`config.mk`:
```
export PLATFORM = ihp-sg13g2
export DESIGN_NAME = fetch_unit
export DESIGN_NICKNAME = d
export VERILOG_FILES = /design/src/rtl/fetch_unit.sv
export SDC_FILE = /design/constraint.sdc
export NUM_CORES = 1
export LEC_CHECK = 0
export ABC_AREA = 1
export BUFFER_PORTS_ARGS = -buffer_cell sg13g2_buf_2
export CAP_MARGIN = 40
export CELL_PAD_IN_SITES_DETAIL_PLACEMENT = 0
export CELL_PAD_IN_SITES_GLOBAL_PLACEMENT = 1
export CORE_AREA = 20 20 201 204
export CTS_CLUSTER_SIZE = 4
export DETAILED_ROUTE_END_ITERATION = 8
export DIE_AREA = 0 0 221 224
export GPL_ROUTABILITY_DRIVEN = 0
export GPL_TIMING_DRIVEN = 0
export PLACE_DENSITY = 0.75
export SETUP_SLACK_MARGIN = 0.4
export SLEW_MARGIN = 20
export SYNTH_ARGS = -nofsm -noshare
export SYNTH_HDL_FRONTEND = slang
export SYNTH_SLANG_ARGS = --single-unit
```
`constraint.sdc`:
```
create_clock -name clk -period 3.6 [get_ports clk]
set_clock_uncertainty 0.2 [all_clocks]
set_input_delay 1.08 -clock clk [delete_from_list [all_inputs] [get_ports clk]]
set_output_delay 1.08 -clock clk [all_outputs]
set_load 0.02 [all_outputs]
```
`src/rtl/fetch_unit.sv`:
```
// Instruction fetch unit: holds the PC, issues one instruction-memory read at a time,
// latches the returned word and computes the next PC when the decoder commits.
module fetch_unit #(
  parameter logic [31:0] RESET_PC = 32'h0000_3000
) (
  input  logic        clk,
  input  logic        rst_n,
  input  logic [1:0]  s_npc,
  input  logic        zero,
  input  logic [31:0] rs_data,
  input  logic        commit,
  output logic        imem_req,
  output logic [31:0] imem_addr,
  input  logic        imem_rvalid,
  input  logic [31:0] imem_rdata,
  output logic [31:0] instr,
  output logic        instr_valid,
  output logic [31:0] pc,
  output logic [31:0] pc_plus4,
  output logic        addr_err
);

  localparam int unsigned XLEN = 32;

  typedef enum logic [1:0] {
    IDLE = 2'd0,
    REQ  = 2'd1,
    HOLD = 2'd2,
    ERR  = 2'd3
  } state_e;

  state_e            state_q, state_d;
  logic [XLEN-1:0]   pc_q, pc_d;
  logic [XLEN-1:0]   pc_plus4_q, pc_plus4_d;
  logic [XLEN-1:0]   instr_q, instr_d;
  logic              instr_valid_q, instr_valid_d;
  logic              imem_req_q, imem_req_d;
  logic              addr_err_q, addr_err_d;
  logic [XLEN-1:0]   br_off;
  logic [XLEN-1:0]   npc;

  // Next-PC selection; pc_plus4_q always tracks pc_q + 4, wrapping mod 2^32.
  always_comb begin
    br_off = {{14{instr_q[15]}}, instr_q[15:0], 2'b00};
    npc    = pc_plus4_q;
    case (s_npc)
      2'b00:   npc = zero ? XLEN'(pc_plus4_q + br_off) : pc_plus4_q;
      2'b01:   npc = {pc_plus4_q[31:28], instr_q[25:0], 2'b00};
      2'b10:   npc = rs_data;
      default: npc = pc_plus4_q;
    endcase
  end

  always_comb begin
    state_d       = state_q;
    pc_d          = pc_q;
    pc_plus4_d    = pc_plus4_q;
    instr_d       = instr_q;
    instr_valid_d = instr_valid_q;
    imem_req_d    = imem_req_q;
    addr_err_d    = addr_err_q;
    case (state_q)
      IDLE: begin
        imem_req_d = 1'b1;
        state_d    = REQ;
      end
      REQ: begin
        if (imem_rvalid) begin
          instr_d       = imem_rdata;
          instr_valid_d = 1'b1;
          imem_req_d    = 1'b0;
          state_d       = HOLD;
        end
      end
      HOLD: begin
        if (commit) begin
          instr_valid_d = 1'b0;
          // A misaligned target is fatal: keep the PC and stop fetching.
          if (npc[1:0] != 2'b00) begin
            addr_err_d = 1'b1;
            imem_req_d = 1'b0;
            state_d    = ERR;
          end else begin
            pc_d       = npc;
            pc_plus4_d = XLEN'(npc + 32'd4);
            imem_req_d = 1'b1;
            state_d    = REQ;
          end
        end
      end
      default: begin
        state_d = ERR;
      end
    endcase
  end

  always_ff @(posedge clk or negedge rst_n) begin
    if (!rst_n) begin
      state_q       <= IDLE;
      pc_q          <= RESET_PC;
      pc_plus4_q    <= XLEN'(RESET_PC + 32'd4);
      instr_q       <= '0;
      instr_valid_q <= 1'b0;
      imem_req_q    <= 1'b0;
      addr_err_q    <= 1'b0;
    end else begin
      state_q       <= state_d;
      pc_q          <= pc_d;
      pc_plus4_q    <= pc_plus4_d;
      instr_q       <= instr_d;
      instr_valid_q <= instr_valid_d;
      imem_req_q    <= imem_req_d;
      addr_err_q    <= addr_err_d;
    end
  end

  assign imem_req    = imem_req_q;
  assign imem_addr   = pc_q;
  assign instr       = instr_q;
  assign instr_valid = instr_valid_q;
  assign pc          = pc_q;
  assign pc_plus4    = pc_plus4_q;
  assign addr_err    = addr_err_q;

endmodule

```
==> run metrics, run 1 <==
crit start category input pin; data arrival time of the critical path 4.40 ns; Highest Clock Rate approximately 230 MHz; CTS Buffer Depth 2; Global Route Usage Sum 10.56%; Placed Cells roughly 1100; fillers around 1900; WL final roughly 42000 um; number of DRC markers in iteration 0 about 680; top_reg_cell synth dfrbpq_1; RR Endpoint pc_plus4[5]$_DFFE_PN0P_; Synth top area share 40.72%; Netlist cell types 33; gr ovfl total 0; # nets final 1510; Ports approximately 200; Vias 8310; r2r startpoint pc_plus4[2]$_DFFE_PN1P_; core area 0.03206 mm^2; critical path's largest stage delay 0.13 ns; initial antenna violation count 0; residual DRC count 0; normalized max-slew margin 85.29%; Antenna diodes 0; Peak VDD IR approximately 12 mV; Clock Latency Late Sink around 0.3 ns; hold crit path type flop to flop; Area contributors post-synth dfrbpq_1 41%, nand2_1 9.6%, a21oi_1 5.7%, o21ai_1 5.6%, mux2_1 5.3%; Area growth syn-to-layout 49.00%; die height 224 um; worst hold stages 2; mean post-synth cell area roughly 13 um^2; root buffer cell buf_8; DR pass1 iterations 5; Setup WS pre-CTS -1.338 ns; #FFs+latches synth about 100; number of max-cap violations 0; Rows 47; hpwl dp 29670 um; Hold Path Sink addr_err$_DFFE_PN0P_; Worst Setup End Kind flop; clock-pin transition on the worst setup and hold timing paths 0.03 ns; synthesized cell area 0.01191 mm^2; Sum Neg Setup Slack -10.70 ns; Tap Cells 0; CTS buffer count 17; xor/xnor cell area share of the yosys netlist 3.656%; Routed Antenna Nets 0; Initial Util 37.15%; CTS tree built; Worst Setup SP s_npc[1]; final hold vios 0; synthesis warning total 1; DIE AREA 0.04950 mm^2; first-pass GRT wire length roughly 58000 um; minimum clock period after layout 4.426 ns; Pwr Total 6.796 mW; worst reg2reg path depth 43; post-synthesis compound-gate area fraction 15.40%; max-fanout violation count 1; hold path start addr_err$_DFFE_PN0P_; vias per inst 5.731; pin count of the biggest net entering global routing 17; Die W approximately 220 um; port buffer count 199; routed length per placed instance about 29 um; fin crit share 123.0%; worst-path fanout max 4; CTS sink cnt 99; r2r setup slk -0.19 ns; fin worst setup slack -0.8264 ns; Worst path most repeated cell buf_1; largest family of logic cells by synthesized area simple AND/OR/NAND/NOR gates; Power per Cell Area 382.9 mW/mm^2; RSZ-0062 raised after global routing true; sequential element share of the synthesized area approximately two fifths; CP Data Required Time 3.58 ns; leading area contributor after synthesis dfrbpq_1; status complete, but fails checks; final std cells w/o fill 1450; worst slew pin tran 0.3689 ns; failing checks max-fanout violations, negative setup slack; share of layout cells above drive strength 1 25.38%; final setup fails 23; vias in the first global route 7797; simple-gate share of the synthesized area about a quarter; Final Max Tran Viols 0; mux contribution to synthesized area between 5 and 6%; Synthesized Nets between 900 and 1000; H-tree depth 4; leakage 1004 nW; Gate Count Post-Synth 894; final core occ 55.35%; kind of critical path input pin to flop; slowest cell on the critical path and2_2
## report_power, final
part | internal, mW | total [mW] | switching, mW
Clock | 0.677 | 1.04 | 0.367
Combinational | 1.38 | 3.28 | 1.90
Sequential | 2.17 | 2.47 | 0.295
## routing by layer
metal / track usage [%] / routed length (um)
Metal5: 0 / 56
Metal4: 0.9536 / 3178
Metal3: 16.73 / 17640
Metal2: 25.52 / 20900
## stage by stage
step,instance area (um^2),hold slack (ns)
finish,17750,0.08380
global route,17750,0.09771
CTS,16830,0.08294
detailed placement,14110,0.07982
global placement,13740,0.06915
floorplan,11940,0.08135
## registers in the layout, summed over array words and instances, names as in the netlist
| register | count |
|---|---|
| imem_req | 1 |
| instr_valid | 1 |
| state_q | 2 |
| instr | 32 |
| imem_addr | 32 |
| addr_err | 1 |
| pc_plus4 | 30 |
## synthesized netlist by cell type, types with 4 or more instances
cell type / n
a22oi_1: 11
o21ai_1: 74
nand3_1: 44
inv_1: 101
and2_1: 6
dfrbpq_1: 99
nor3_1: 4
buf_1: 70
a21oi_1: 75
nand2_1: 157
nand2_2: 10
nand2b_1: 13
nor2b_1: 12
a21o_1: 8
xnor2_1: 16
mux2_1: 35
nor2_1: 86
xor2_1: 14
buf_2: 5
a221oi_1: 15
nand3b_1: 13
nor2_2: 4
nand4_1: 4
## placed cells by master (no fill, tap or decap), types with 11 or more instances in the layout
cell / Yosys / final
nand3b_1: 13 / 13
nand2_1: 157 / 139
a221oi_1: 15 / 15
nor2b_1: 12 / 12
xnor2_1: 16 / 16
inv_1: 101 / 112
dfrbpq_1: 99 / 95
mux2_1: 35 / 35
o21ai_1: 74 / 74
a21oi_1: 75 / 69
nor2_2: 4 / 11
nand3_1: 44 / 44
buf_16: 0 / 21
buf_2: 5 / 248
nor2_1: 86 / 79
buf_1: 70 / 319
buf_8: 2 / 25
a22oi_1: 11 / 11
nand2b_1: 13 / 13
xor2_1: 14 / 14
nand2_2: 10 / 28
## kinds of logic (layout without fill, tap and decap cells)
group                     Yosys count  count (layout)
muxes                              35              35
xor gates and xnor gates           30              30
DFF                                99              99
buffers and inverters             181             737
and+or+nand+nor                   363             363
AOI/OAI and AO/OA                 186             186
## layout make-up
class | instances | area, um^2 | share of cell area [%]
clock inverters | 13 | 70.76 | 0.3987
repair buffers | 526 | 4696 | 26.46
plain buffers | 77 | 763.9 | 4.304
multi-input cells | 614 | 6011 | 33.87
clock buffers | 17 | 749.3 | 4.222
inverters | 104 | 600.6 | 3.384
flip-flops and latches | 99 | 4857 | 27.37
## worst max path at each step
stage,endpoint,slack (ns),cells after the start
floorplan,pc_plus4[31]$_DFFE_PN0P_,-0.33,30
global placement,pc_plus4[30]$_DFFE_PN0P_,-1.08,29
detailed placement,pc_plus4[30]$_DFFE_PN0P_,-1.34,30
CTS,pc_plus4[30]$_DFFE_PN0P_,-0.23,31
global route,pc_plus4[5]$_DFFE_PN0P_,-0.97,46
finish,pc_plus4[5]$_DFFE_PN0P_,-0.83,46
## what timing repair did
action                                  in CTS  in global routing
endpoints found under the setup margin      62                 60
resized for setup                           87                 86
pin swaps                                   22                 44
setup buffers                              206                 70
hold buffers                                 0                  0
## worst max-delay path: cells and delay by family
family,cells,cell delay (ns)
AOI/OAI and AO/OA,3,0.27
buffers and inverters,36,2.56
and+or+nand+nor,7,0.49
(Power assumes the default switching activity.)
==> run 2, diff against run 1 <==
--- a/config.mk
+++ b/config.mk
@@ -10,15 +10,14 @@
 export CAP_MARGIN = 40
 export CELL_PAD_IN_SITES_DETAIL_PLACEMENT = 0
 export CELL_PAD_IN_SITES_GLOBAL_PLACEMENT = 1
-export CORE_AREA = 20 20 201 204
+export CORE_AREA = 20 20 182 225
 export CTS_CLUSTER_SIZE = 4
 export DETAILED_ROUTE_END_ITERATION = 8
-export DIE_AREA = 0 0 221 224
+export DIE_AREA = 0 0 202 245
 export GPL_ROUTABILITY_DRIVEN = 0
 export GPL_TIMING_DRIVEN = 0
 export PLACE_DENSITY = 0.75
 export SETUP_SLACK_MARGIN = 0.4
-export SLEW_MARGIN = 20
 export SYNTH_ARGS = -nofsm -noshare
 export SYNTH_HDL_FRONTEND = slang
 export SYNTH_SLANG_ARGS = --single-unit
==> run metrics, run 2 (same netlist as run 1, synthesis figures left out) <==
vias in the first global route 7404 (-5.0%); leakage 1070 nW (+6.6%); Vias 7592 (-8.6%); CTS buffer count 17 (unchanged); Worst path most repeated cell buf_1; Worst Setup End Kind flop; worst-path fanout max 4 (unchanged); family with the most delay on the worst path buffers and inverters; clock-pin transition on the worst setup and hold timing paths 0.03 ns (about the same); critical path's largest stage delay 0.16 ns (+0.03 ns); commonest non-fill, non-tap cell in the layout buf_2; Area growth syn-to-layout 43.49%; Power per Cell Area 388.9 mW/mm^2 (+1.6%); H-tree depth 4 (unchanged); CP Buf/Inv Count 28 (-22%); kind of critical path input pin to flop; worst slew pin tran 0.3238 ns (-0.04510 ns); Tap Cells 0 (unchanged); minimum clock period after layout 4.199 ns (-0.2272 ns); crit start category input pin; r2r setup slk -0.03 ns (+0.16 ns); CTS sink cnt 99 (unchanged); Peak VDD IR 5.925 mV (-51%); design area 0.01709 mm^2 (-3.7%); first-pass GRT wire length 55980 um (-3.4%); DR pass1 iterations 5 (unchanged); Final Max Tran Viols 0 (unchanged); Clock Latency Late Sink 0.30 ns (about the same); routed length per placed instance 28.75 um (-0.20%); most frequent cells in the layout 242 x buf_2, 224 x buf_1, 146 x nand2_1; CTS Buffer Depth 2 (unchanged); fin crit share 116.6% (-6.3 points); max-fanout violation count 1 (unchanged); CP Data Required Time 3.57 ns (about the same); final hold vios 0 (unchanged); hold buffer count at cts 0 (unchanged); Sum Neg Setup Slack -7.484 ns (+3.215 ns); CTS tree built; Global Route Usage Sum 10.18% (-0.38 points); residual DRC count 0 (unchanged); final setup fails 18 (-22%); data arrival time of the critical path 4.17 ns (-0.23 ns); initial antenna violation count 0 (unchanged); Ports 202 (unchanged); share of layout cells above drive strength 1 26.28% (+0.90 points); failing checks max-fanout violations, negative setup slack; status complete, but fails checks; gr ovfl total 0 (unchanged); root buffer cell buf_8; slowest cell on the critical path and2_2; normalized max-slew margin 87.09% (+1.8 points); # nets final 1411 (-6.6%); vias per inst 5.620 (-1.9%); Rows 53 (+13%); number of max-cap violations 0 (unchanged); hold crit path type flop to flop; Pwr Total 6.647 mW (-2.2%); Hold Worst Slack 0.09097 ns (+0.007171 ns); DIE AREA 0.04949 mm^2 (about the same); port buffer count 199 (unchanged); RSZ-0062 raised after global routing true; post-placement cell area 0.01411 mm^2 (unchanged); Highest Clock Rate 238.1 MHz (+5.4%); Routed Antenna Nets 0 (unchanged); number of DRC markers in iteration 0 443 (-34%); Antenna diodes 0 (unchanged); fin worst setup slack -0.5992 ns (+0.2272 ns); pin count of the biggest net entering global routing 17 (unchanged); WL final 38840 um (-7.0%); die height 245 um (+9.4%); Die W 202 um (-8.6%); Initial Util 36.76% (-0.39 points); core area 0.03241 mm^2 (+1.1%); hpwl dp 29430 um (-0.81%)
## run 2: path summary, 6_finish.rpt
check / startpoint / endpoint / depth (start not counted)
setup / recovery: s_npc[1] / pc_plus4[10]$_DFFE_PN0P_ / 42
hold / removal: addr_err$_DFFE_PN0P_ / addr_err$_DFFE_PN0P_ / 2
setup reg to reg: pc_plus4[2]$_DFFE_PN1P_ / pc_plus4[10]$_DFFE_PN0P_ / 41
hold reg to reg: addr_err$_DFFE_PN0P_ / addr_err$_DFFE_PN0P_ / 2
max in group asynchronous: rst_n / instr[26]$_DFFE_PN0P_ / 5
min in group asynchronous: rst_n / pc_plus4[21]$_DFFE_PN0P_ / 2
## run 2: stage by stage
step | worst slack (ns) | util [%] | instances
2_1_floorplan | -0.3293 | - | 894
3_3_place_gp | -1.056 | 42.41 | 1093
3_5_place_dp | -1.257 | 43.55 | 1144
4_1_cts | -0.2410 | 50.48 | 1326
5_1_grt | -0.7494 | 52.74 | 1351
6_report | -0.5992 | 52.74 | 1351
## run 2: per-layer routing
layer / global-route usage, % / part of all wire, % / vias up / routed length (um)
Metal3: 14.50 / 40 / 247 / 15510
Metal4: 0.2209 / 4.6 / 0 / 1787
Metal5: 0 / 0 / - / 0
Metal2: 27.50 / 55 / 3471 / 21540
Metal1: - / - / 3874 / -
## run 2: power by group
group	total (mW)	internal, mW	switching, mW
Combinational	3.12	1.32	1.81
Clock	1.04	0.677	0.364
Sequential	2.48	2.17	0.307
## run 2: tightest hold or removal path: stages, from the launching register on
cell and delay [ns]:
dfrbpq_1 0.18, inv_1 0.03, o21ai_1 0.04
## run 2: cell type report
type	instances	area, um^2
Buffer	77	805.6
Clock buffer	17	749.3
Clock inverter	13	70.76
Fill cell	1936	15320
Inverter	104	596.9
Multi-Input combinational cell	614	5977
Sequential cell	99	4857
Timing Repair Buffer	427	4035
## run 2: what timing repair did
item | 4_1_cts | 5_1_grt
endpoints found under the setup margin | 62 | 60
setup buffers | 152 | 25
endpoints found under the hold margin | 0 | 0
pin swaps | 18 | 24
gates resized for setup | 70 | 100
